<file path="src/rtl/arb2_stream.sv">
// Two-source round-robin arbiter with optional burst hold, feeding a one-entry registered output stage.
// One-cycle latency, one beat per cycle; while a stalled beat waits for y_ready both input readies stay low.
module arb2_stream #(
  parameter int W     = 8,
  parameter int BURST = 1
) (
  input  logic         clk,
  input  logic         rst,
  input  logic [W-1:0] i0_data,
  input  logic         i0_valid,
  output logic         i0_ready,
  input  logic [W-1:0] i1_data,
  input  logic         i1_valid,
  output logic         i1_ready,
  output logic [W-1:0] y_data,
  output logic         y_valid,
  input  logic         y_ready,
  output logic         s
);

  localparam logic [3:0] BURST_L = 4'(BURST);

  logic         last_q, last_d;
  logic [3:0]   cnt_q, cnt_d;
  logic         y_valid_q, y_valid_d;
  logic [W-1:0] y_data_q, y_data_d;
  logic         s_q, s_d;

  logic         load;
  logic         accept;
  logic         g;
  logic         last_vld;
  logic         burst_cont;
  logic [3:0]   cnt_inc;

  assign load       = !y_valid_q || y_ready;
  assign last_vld   = last_q ? i1_valid : i0_valid;
  assign burst_cont = (cnt_q != 4'd0) && last_vld;
  assign accept     = load && (i0_valid || i1_valid);
  assign cnt_inc    = cnt_q + 4'd1;

  // An open burst keeps its owner; otherwise a tie goes to the source not served last.
  always_comb begin
    g = i1_valid;
    if (burst_cont) begin
      g = last_q;
    end else if (i0_valid && i1_valid) begin
      g = !last_q;
    end
  end

  // Readies are forced low during reset so nothing is handed over while the stage is being cleared.
  assign i0_ready = !rst && load && i0_valid && !g;
  assign i1_ready = !rst && load && i1_valid && g;

  always_comb begin
    last_d    = last_q;
    cnt_d     = cnt_q;
    y_valid_d = y_valid_q;
    y_data_d  = y_data_q;
    s_d       = s_q;
    if (accept) begin
      y_data_d  = g ? i1_data : i0_data;
      s_d       = g;
      y_valid_d = 1'b1;
      if ((g == last_q) && (cnt_q != 4'd0)) begin
        cnt_d = (cnt_inc == BURST_L) ? 4'd0 : cnt_inc;
      end else begin
        last_d = g;
        cnt_d  = (BURST == 1) ? 4'd0 : 4'd1;
      end
    end else if (y_ready) begin
      y_valid_d = 1'b0;
    end
  end

  always_ff @(posedge clk or posedge rst) begin
    if (rst) begin
      last_q    <= 1'b1;
      cnt_q     <= 4'd0;
      y_valid_q <= 1'b0;
      y_data_q  <= '0;
      s_q       <= 1'b0;
    end else begin
      last_q    <= last_d;
      cnt_q     <= cnt_d;
      y_valid_q <= y_valid_d;
      y_data_q  <= y_data_d;
      s_q       <= s_d;
    end
  end

  assign y_data  = y_data_q;
  assign y_valid = y_valid_q;
  assign s       = s_q;

  a_one_ready: assert property (@(posedge clk) disable iff (rst) !(i0_ready && i1_ready));

  a_hold_stable: assert property (@(posedge clk) disable iff (rst)
    (y_valid && !y_ready) |=> (y_valid && $stable(y_data) && $stable(s)));

endmodule
</file>
<file path="config.mk">
export PLATFORM = ihp-sg13g2
export DESIGN_NAME = arb2_stream
export DESIGN_NICKNAME = d
export VERILOG_FILES = /design/src/rtl/arb2_stream.sv
export SDC_FILE = /design/constraint.sdc
export NUM_CORES = 1
export LEC_CHECK = 0
export ABC_CLOCK_PERIOD_IN_PS = 1200
export BUFFER_PORTS_ARGS = -buffer_cell sg13g2_buf_2
export CORE_AREA = 20 20 83 86
export CTS_BUF_LIST = sg13g2_buf_4 sg13g2_buf_8
export DETAILED_ROUTE_END_ITERATION = 12
export DIE_AREA = 0 0 103 106
export PLACE_DENSITY_LB_ADDON = 0.25
export SLEW_MARGIN = 30
export SYNTH_ARGS = -nofsm -noshare
export SYNTH_HDL_FRONTEND = slang
export SYNTH_SLANG_ARGS = --single-unit
</file>
<file path="constraint.sdc">
create_clock -name clk -period 1.2 [get_ports clk]
set_input_delay 0.12 -clock clk [delete_from_list [all_inputs] [get_ports clk]]
set_output_delay 0.12 -clock clk [all_outputs]
set_load 0.005 [all_outputs]
</file>
==> results of run 1 <==
[Yosys cell counts, drive strengths merged]
cell,number,share of area [%]
or2,1,0.55
nor4,2,2.0
and3,2,1.5
nor2b,4,2.2
inv,11,3.6
a21o,2,1.5
nor2,4,1.8
mux2,4,4.6
nand2,7,3.3
a22oi,9,5.9
dfrbpq,15,45
o21ai,13,7.2
nor3,1,0.55
a21oi,9,5.0
and2,10,5.5
nand3b,1,0.77
buf,6,5.9
or4,2,1.9
nand2b,2,1.1
nand3,1,0.55
[cell type report]
type | instances | area [um^2] | share of cell area [%]
Timing Repair Buffer | 51 | 430.0 | 20.83
Clock inverter | 1 | 5.443 | 0.2636
Multi-Input combinational cell | 74 | 756.6 | 36.64
Clock buffer | 5 | 72.58 | 3.515
Inverter | 11 | 59.88 | 2.900
Sequential cell | 15 | 740.3 | 35.85
[worst paths after layout]
check | to | slack [ns] | depth (start not counted)
max in group asynchronous | y_data[6] | 0.66 | 3
hold reg to reg | s | 0.29 | 2
setup / recovery | i0_ready | 0.06 | 5
setup reg to reg | y_data[3] | 0.12 | 6
min in group asynchronous | last_q | 0.33 | 2
hold / removal | y_data[0] | 0.11 | 3
[sequential cells by signal, summed over array words and instances, names as in the netlist]
name and cells:
s 1, last_q 1, cnt_q 4, y_data 8
y_valid 1
[per-stage QoR]
step | area [um^2] | utilization [%] | setup TNS [ns] | hold slack (ns)
after global routing | 2065 | 54.71 | -0.006812 | 0.1031
after global placement | 1923 | 50.96 | 0 | 0.2869
after floorplan | 1649 | - | 0 | 0.2249
after CTS | 2016 | 53.41 | 0 | 0.1055
final | 2065 | 54.71 | 0 | 0.1107
after detailed placement | 1923 | 50.96 | 0 | 0.2808
[placed cells by master, fill, tap and decap left out, drive strengths merged]
master and n:
a22oi 9, or4 2, nand2b 2, nand3b 1, nor2 4, nor2b 4, a21oi 9, dfrbpq 15
and3 2, a21o 2, nor3 1, buf 56, mux2 4, nor4 2, nand3 1, nand2 7
and2 10, inv 12, or2 1, o21ai 13
[timing repair]
action	in CTS	in global routing
resized for setup	0	3
setup buffers	2	6
endpoints found under the setup margin	2	1
pin swaps	1	1
[kinds of logic (layout without fill, tap and decap cells)]
logic type | Yosys count | after routing
mux | 4 | 4
flops | 15 | 15
simple gates | 37 | 37
compound gates | 33 | 33
buf+inv | 17 | 68
[per-layer routing]
| metal | up-vias | wire (um) | share of wire [%] |
|---|---|---|---|
| Metal5 | - | 0 | 0 |
| Metal4 | 0 | 52 | 1.4 |
| Metal3 | 10 | 1756 | 48 |
| Metal2 | 404 | 1838 | 50 |
| Metal1 | 483 | - | - |
[power by group through the flow]
stage	clock network [W]	registers, W	logic, W
global route	0.000309	0.000938	0.000555
detailed placement	0	0.000934	0.000448
floorplan	0	0.000932	0.000347
CTS	0.000286	0.000928	0.000464
finish	0.000279	0.000928	0.000495
global placement	0	0.000927	0.000445
[worst register-to-register path: cells and delay by family, from the launching register on]
family | cells | stage delay (ns)
muxes | 1 | 0.22
buffers and inverters | 2 | 0.22
DFF | 1 | 0.19
and+or+nand+nor | 1 | 0.17
AOI/OAI and AO/OA | 2 | 0.14
==> flow_metrics.env, run 1 <==
export IMPL_clock_latency_ns=0.19
export IMPL_placeableCoreArea_um2=3774
export IMPL_hold_path_class="in -> reg"
export IMPL_r2r_start="cnt_q[3]"
export IMPL_status="finished clean"
export IMPL_synth_compound_area_share_pct=19.57
export IMPL_yosys_area_share_xor_xnor_pct=0
export IMPL_fin_nets=179
export IMPL_wl_per_cell_um=23.23
export IMPL_cp_start_kind="register"
export IMPL_drv_slew=0
export IMPL_fp_dieW_um=103
export IMPL_cts_hold_buf=0
export IMPL_drive_gt1_share_pct=29.30
export IMPL_switching_share_pct=25.33
export IMPL_vias=897
export IMPL_finalCriticalPeriod_ns=1.141
export IMPL_clkTransAtPathRegs_ns=0.04
export IMPL_antenna_found_initial=0
export IMPL_p_comb_share_pct=29.1
export IMPL_critical_path_endpoint_type="output port"
export IMPL_synth_seq_area_share_pct=44.56
export IMPL_fin_crit_sh_pct=95.10
export IMPL_use_metal2_pct=12.37
export IMPL_ioPinCount=33
export IMPL_cts_buffers=5
export IMPL_drc=0
export IMPL_pwr_share_seq_pct=54.5
export IMPL_drv_fanout=0
export IMPL_tightest_slew_ns=0.2230
export IMPL_placed_cells=143
export IMPL_globalRouteOverflowTotal=0
export IMPL_startpoint="cnt_q[3]"
export IMPL_ys_ff_latch=15
export IMPL_slowest_stage="mux2_2"
export IMPL_synth_comb_area_leader="simple AND/OR/NAND/NOR gates"
export IMPL_critPathBufInv=1
export IMPL_finalSetupViolCount=0
export IMPL_taps=0
export IMPL_drv_cap=0
export IMPL_hold_violations=0
export IMPL_routed_wl_mm=3.647
export IMPL_max_stage_delay_ns=0.22
export IMPL_placement_io_buffers=32
export IMPL_synth_area_um2=1649
export IMPL_synth_avg_cell_area_um2=15.56
export IMPL_drtIter0Drc=64
export IMPL_antenna_cells=0
export IMPL_setup_ws_ns=0.05886
export IMPL_critical_path_peak_fanout=4
export IMPL_syn_inst=106
export IMPL_grt_max_degree=9
export IMPL_antenna_left=0
export IMPL_place_gp_congestion=0.5341
export IMPL_path_class="reg -> out"
export IMPL_first_pass_iters=4
export IMPL_instances_no_fill=157
export IMPL_cts_buffer_depth=2
export IMPL_leakage_nw=114.8
export IMPL_intPower_w=0.001271
export IMPL_fin_worst_skew_ns=0.003583
export IMPL_area_growth_pct=25.19
export IMPL_fp_dieH_um=106
export IMPL_cp_required_ns=1.08
export IMPL_dieArea_um2=10920
export IMPL_fillers=234
export IMPL_h_tree_depth=2
export IMPL_rows=16
export IMPL_p_per_area_nw_per_um2=824.4
export IMPL_grt_pass1_wl_mm=5.623
export IMPL_detailed_place_hpwl_mm=2.830
export IMPL_cts_root_buf="buf_4"
export IMPL_p_total_w=0.001702
export IMPL_start_util_pct=43.70
export IMPL_synth_net_count=127
export IMPL_power_share_clock_pct=16.4
export IMPL_ys_warnings_count=1
export IMPL_ir_drop_mv=4.202
export IMPL_clkSinkCount=15
export IMPL_hold_path_startpoint="i0_data[0]"
export IMPL_grt_pass1_vias=873
export IMPL_maxSlewHeadroom_pct=91.11
export IMPL_grt_busiest_layer="Metal2"
export IMPL_use_metal3_pct=7.933
export IMPL_synthDistinctLibCells=25
export IMPL_grtUsagemetal4_pct=0
export IMPL_routed_via_density=5.713
export IMPL_dp_slack_ns=0.1124
export IMPL_synth_area_mux_share_pct=4.621
export IMPL_max_freq_mhz=876.3
export IMPL_p_sw_w=0.0004312
export IMPL_track_usage_pct=4.913
export IMPL_worstPathArrival_ns=1.02
export IMPL_cp_cell_sequence="nor4_2, mux2_2, nand2_2, and3_1, buf_2"
export IMPL_critPathTopFamily="simple AND/OR/NAND/NOR gates"
export IMPL_cts_tree="built"
export IMPL_post_synth_and_or_nand_nor_area_fraction_pct=21.68
Power figures use the tool's default switching activity.
==> inputs of run 2 (changes only) <==
- PLACE_DENSITY: default -> 0.68
- PLACE_DENSITY_LB_ADDON: 0.25 -> default
==> run 2 against run 1 <==
  * Critical endpoint unchanged
  * Non-clock buffer count is 2 lower
  * Hold slack better by 0.00089 ns
  * Highest routed layer unchanged
  * Combinational power is 4.4% higher
  * Via count is 4.5% higher
  * Critical path depth stayed put
  * Fmax is 1.1% lower
  * Global-route usage is 0.29 points higher
  * First-iteration DRC count is 59% higher
  * Register-to-register slack worse by 0.04 ns
  * Sequential power is 0.8% higher
==> flow_metrics.env, run 2 (synthesis gave the netlist of run 1 again) <==
export IMPL_power_share_clock_pct=15.9
export IMPL_detailed_place_hpwl_mm=2.916
export IMPL_taps=0
export IMPL_grt_pass1_vias=925
export IMPL_fp_dieW_um=103
export IMPL_grt_max_degree=9
export IMPL_vias=937
export IMPL_dieArea_um2=10920
export IMPL_cp_start_kind="register"
export IMPL_maxSlewHeadroom_pct=91.08
export IMPL_h_tree_depth=2
export IMPL_drc=0
export IMPL_drtIter0Drc=102
export IMPL_fin_nets=177
export IMPL_start_util_pct=43.70
export IMPL_cp_required_ns=1.08
export IMPL_wl_metal3_mm=1.812
export IMPL_intPower_w=0.001276
export IMPL_ir_drop_mv=7.155
export IMPL_routed_via_density=6.045
export IMPL_grt_pass1_wl_mm=6.012
export IMPL_instances_no_fill=155
export IMPL_rsz0062_at_grt="yes"
export IMPL_status="finished clean"
export IMPL_routed_wl_metal4_um=163
export IMPL_path_class="reg -> out"
export IMPL_placement_io_buffers=32
export IMPL_cts_buffers=5
export IMPL_p_sw_w=0.0004498
export IMPL_antenna_cells=0
export IMPL_worstPathArrival_ns=1.03
export IMPL_p_comb_share_pct=30.0
export IMPL_switching_share_pct=26.07
export IMPL_cp_cell_sequence="nor4_2, mux2_2, nand2_2, and3_1, buf_2"
export IMPL_p_total_w=0.001726
export IMPL_finalCriticalPeriod_ns=1.154
export IMPL_wl_metal2_mm=1.900
export IMPL_routed_wl_mm=3.876
export IMPL_cts_root_buf="buf_4"
export IMPL_setup_ws_ns=0.04576
export IMPL_leakage_nw=116.2
export IMPL_tightest_slew_ns=0.2236
export IMPL_antenna_left=0
export IMPL_p_per_area_nw_per_um2=840.9
export IMPL_antenna_found_initial=0
export IMPL_hold_violations=0
export IMPL_ioPinCount=33
export IMPL_placed_cells=140
export IMPL_first_pass_iters=4
export IMPL_dp_slack_ns=0.07867
export IMPL_globalRouteOverflowTotal=0
export IMPL_fin_crit_sh_pct=96.19
export IMPL_wl_per_cell_um=25.01
export IMPL_rows=16
export IMPL_final_cell_mix="buf_2, buf_1, o21ai_1"
export IMPL_cts_hold_buf=0
export IMPL_largest_reg_flops=8
export IMPL_finalSetupViolCount=0
export IMPL_area_growth_pct=24.42
export IMPL_cts_buffer_depth=2
export IMPL_top_layer_used="Metal4"
export IMPL_fin_worst_skew_ns=0.002700
export IMPL_clkTransAtPathRegs_ns=0.04
export IMPL_max_freq_mhz=866.4
export IMPL_hold_path_class="in -> reg"
export IMPL_placeableCoreArea_um2=3774
export IMPL_drv_cap=0
export IMPL_place_gp_congestion=0.5492
export IMPL_critical_path_peak_fanout=5
export IMPL_drive_gt1_share_pct=30.32
export IMPL_cts_tree="built"
export IMPL_fp_dieH_um=106
export IMPL_clock_latency_ns=0.18
export IMPL_drv_fanout=0
export IMPL_drv_slew=0
export IMPL_utilization_pct=54.37
export IMPL_final_common_cell="buf_2"
export IMPL_max_stage_delay_ns=0.22
export IMPL_clkSinkCount=15
export IMPL_pwr_share_seq_pct=54.2
export IMPL_track_usage_pct=5.202
export IMPL_critical_path_endpoint_type="output port"
export IMPL_slowest_stage="mux2_2"
-- run 2: changes by cell type in the layout (fill, tap and decap cells not counted), sizes merged --
| cell | delta |
|---|---|
| buf | -2 |
-- run 2: metal layers --
| metal | up-vias | GRT usage, % |
|---|---|---|
| Metal1 | 475 | - |
| Metal2 | 431 | 13.06 |
| Metal4 | 0 | 0.1839 |
| Metal3 | 31 | 8.295 |
| Metal5 | - | 0 |
-- run 2: final cells by class --
| class | instances | area, um^2 |
|---|---|---|
| fillers | 232 | 1722 |
| multi-input cells | 74 | 756.6 |
| flip-flops and latches | 15 | 740.3 |
| repair buffers | 49 | 417.3 |
| clock buffers | 5 | 72.58 |
| inverters | 11 | 59.88 |
| clock inverters | 1 | 5.443 |
-- run 2: repair_timing --
action	in CTS	in global routing
setup buffers	5	5
setup endpoints to repair	2	9
pin swaps	1	3
gates resized for setup	2	1
-- run 2: critical path: cells and delay by family, from the launching register on --
kind          cells  cell delay, ns
simple gates      3            0.36
flops             1            0.20
mux               1            0.22
buf+inv           1            0.08
-- run 2: power groups by stage --
stage / Clock, W / Sequential (W) / Combinational (W)
floorplan: 0 / 0.000932 / 0.000347
global placement: 0 / 0.000940 / 0.000422
detailed placement: 0 / 0.000950 / 0.000440
CTS: 0.000279 / 0.000934 / 0.000494
global route: 0.000301 / 0.000948 / 0.000578
finish: 0.000274 / 0.000935 / 0.000517
-- run 2: through the flow --
stage	hold slack (ns)	area, um^2	TNS, ns
detailed placement	0.2759	1903	0
global placement	0.2742	1903	0
global route	0.1085	2052	-0.005987
finish	0.1116	2052	0
floorplan	0.2249	1649	0
CTS	0.1081	2021	0
-- run 2: worst paths after layout --
path	start	to	slack [ns]	cells past startpoint
max in group asynchronous	rst	y_valid	0.66	3
max reg2reg	cnt_q[0]	y_data[6]	0.08	6
min in group asynchronous	rst	cnt_q[1]	0.33	2
min reg2reg	s	s	0.29	2
max	cnt_q[0]	i0_ready	0.05	5
min	i0_data[3]	y_data[3]	0.11	3
==> inputs of run 3 (changes only) <==
- REMOVE_ABC_BUFFERS: default -> 1
==> run 3 against run 2 <==
  * Combinational power decreased by 11%
  * Wire length decreased by 7.1%
  * Sequential share of layout area increased by 0.74 points
  * Largest cell class unchanged
==> flow_metrics.env, run 3 (synthesis gave the netlist of run 1 again) <==
export IMPL_place_gp_congestion=0.5141
export IMPL_worstPathArrival_ns=1.02
export IMPL_placement_io_buffers=32
export IMPL_h_tree_depth=2
export IMPL_hold_violations=0
export IMPL_path_class="reg -> out"
export IMPL_antenna_cells=0
export IMPL_antenna_found_initial=0
export IMPL_startpoint="cnt_q[1]"
export IMPL_slowest_stage="mux2_2"
export IMPL_pwr_share_seq_pct=56.3
export IMPL_drv_fanout=0
export IMPL_fin_worst_skew_ns=0.005091
export IMPL_first_pass_iters=4
export IMPL_rsz0062_at_grt="yes"
export IMPL_clock_latency_ns=0.18
export IMPL_p_comb_share_pct=27.4
export IMPL_rows=16
export IMPL_tns_ns=0
export IMPL_switching_share_pct=25.55
export IMPL_finalCriticalPeriod_ns=1.140
export IMPL_fp_dieW_um=103
export IMPL_tightest_slew_ns=0.2195
export IMPL_placeableCoreArea_um2=3774
export IMPL_drc=0
export IMPL_grt_max_degree=9
export IMPL_fin_nets=172
export IMPL_drive_gt1_share_pct=31.33
export IMPL_leakage_nw=119.6
export IMPL_clkTransAtPathRegs_ns=0.04
export IMPL_clkSinkCount=15
export IMPL_hold_path_class="in -> reg"
export IMPL_globalRouteOverflowTotal=0
export IMPL_setup_ws_ns=0.05978
export IMPL_dieArea_um2=10920
export IMPL_detailed_place_hpwl_mm=2.724
export IMPL_antenna_left=0
export IMPL_cts_buffer_depth=2
export IMPL_start_util_pct=43.70
export IMPL_routed_via_density=5.860
export IMPL_finalSetupViolCount=0
export IMPL_area_growth_pct=22.22
export IMPL_cts_tree="built"
export IMPL_ir_drop_mv=6.766
export IMPL_drv_cap=0
export IMPL_placed_cells=140
export IMPL_cts_root_buf="buf_4"
export IMPL_final_common_cell="buf_2"
export IMPL_critical_path_peak_fanout=6
export IMPL_wl_per_cell_um=23.99
export IMPL_drtIter0Drc=91
export IMPL_fin_crit_sh_pct=95.02
export IMPL_largest_reg_flops=8
export IMPL_routed_wl_mm=3.599
export IMPL_status="finished clean"
export IMPL_p_sw_w=0.0004311
export IMPL_grt_pass1_wl_mm=5.680
export IMPL_max_stage_delay_ns=0.22
export IMPL_hold_path_startpoint="i0_data[7]"
export IMPL_cts_buffers=5
export IMPL_cts_hold_buf=0
export IMPL_ioPinCount=33
export IMPL_final_cell_mix="buf_2, o21ai_1, inv_1"
export IMPL_critical_path_endpoint_type="output port"
export IMPL_cp_cell_sequence="nor4_2, mux2_2, nand2_2, and3_1, buf_2"
export IMPL_whs_ns=0.1154
export IMPL_fp_dieH_um=106
export IMPL_taps=0
export IMPL_intPower_w=0.001256
export IMPL_max_freq_mhz=877.0
export IMPL_r2r_start="cnt_q[1]"
export IMPL_fillers=229
export IMPL_grt_pass1_vias=881
export IMPL_utilization_pct=53.41
export IMPL_cp_start_kind="register"
export IMPL_cp_required_ns=1.08
export IMPL_power_share_clock_pct=16.3
export IMPL_maxSlewHeadroom_pct=91.25
export IMPL_p_per_area_nw_per_um2=837.1
export IMPL_vias=879
export IMPL_track_usage_pct=4.855
export IMPL_drv_slew=0
export IMPL_instances_no_fill=150
export IMPL_dp_slack_ns=0.1067
[run 3: changes by cell type in the layout (fill, tap and decap cells not counted)]
cell,previous run,this run
dfrbpq_1,12,11
buf_2,34,33
dfrbpq_2,3,4
buf_1,15,11
[run 3: metal layers]
| metal | vias to the layer above | global-route usage [%] | part of all wire [%] | wire length (um) |
|---|---|---|---|---|
| Metal5 | - | 0 | 0 | 0 |
| Metal4 | 0 | 0 | 2.3 | 84 |
| Metal3 | 18 | 7.801 | 47 | 1703 |
| Metal2 | 397 | 12.28 | 50 | 1811 |
| Metal1 | 464 | - | - | - |
[run 3: repair_timing]
item | 4_1_cts | 5_1_grt
gates resized for setup | 0 | 4
pin swaps | 1 | 1
setup endpoints to repair | 1 | 1
setup buffers | 1 | 3
[run 3: area by class of cell]
type	count	area (um^2)	area share, %
Timing Repair Buffer	44	379.2	18.81
Inverter	11	59.88	2.970
Clock buffer	5	72.58	3.600
Sequential cell	15	742.1	36.81
Clock inverter	1	5.443	0.2700
Multi-Input combinational cell	74	756.6	37.53
[run 3: per-stage QoR]
step / instance area [um^2] / power [W]
2_1_floorplan: 1551 / 0.001207
5_1_grt: 2016 / 0.001790
4_1_cts: 1987 / 0.001671
3_3_place_gp: 1901 / 0.001365
6_report: 2016 / 0.001687
3_5_place_dp: 1901 / 0.001380
[run 3: worst paths after layout]
path	slack, ns	endpoint	depth (start not counted)
setup / recovery	0.06	i0_ready	5
hold / removal	0.12	y_data[7]	3
setup reg to reg	0.16	y_data[2]	5
hold reg to reg	0.29	s	2
max in group asynchronous	0.66	y_data[1]	3
min in group asynchronous	0.33	cnt_q[2]	2
[run 3: critical path: cells and delay by family, from the launching register on]
| family | cells | cell delay, ns |
|---|---|---|
| simple gates | 3 | 0.35 |
| buf+inv | 1 | 0.07 |
| mux | 1 | 0.22 |
| flops | 1 | 0.20 |
[run 3: power groups by stage]
stage	combinational [W]	sequential [W]	clock, W
6_report	0.000462	0.000951	0.000275
4_1_cts	0.000442	0.000944	0.000285
2_1_floorplan	0.000276	0.000932	0
3_5_place_dp	0.000428	0.000952	0
3_3_place_gp	0.000421	0.000943	0
5_1_grt	0.000517	0.000966	0.000307
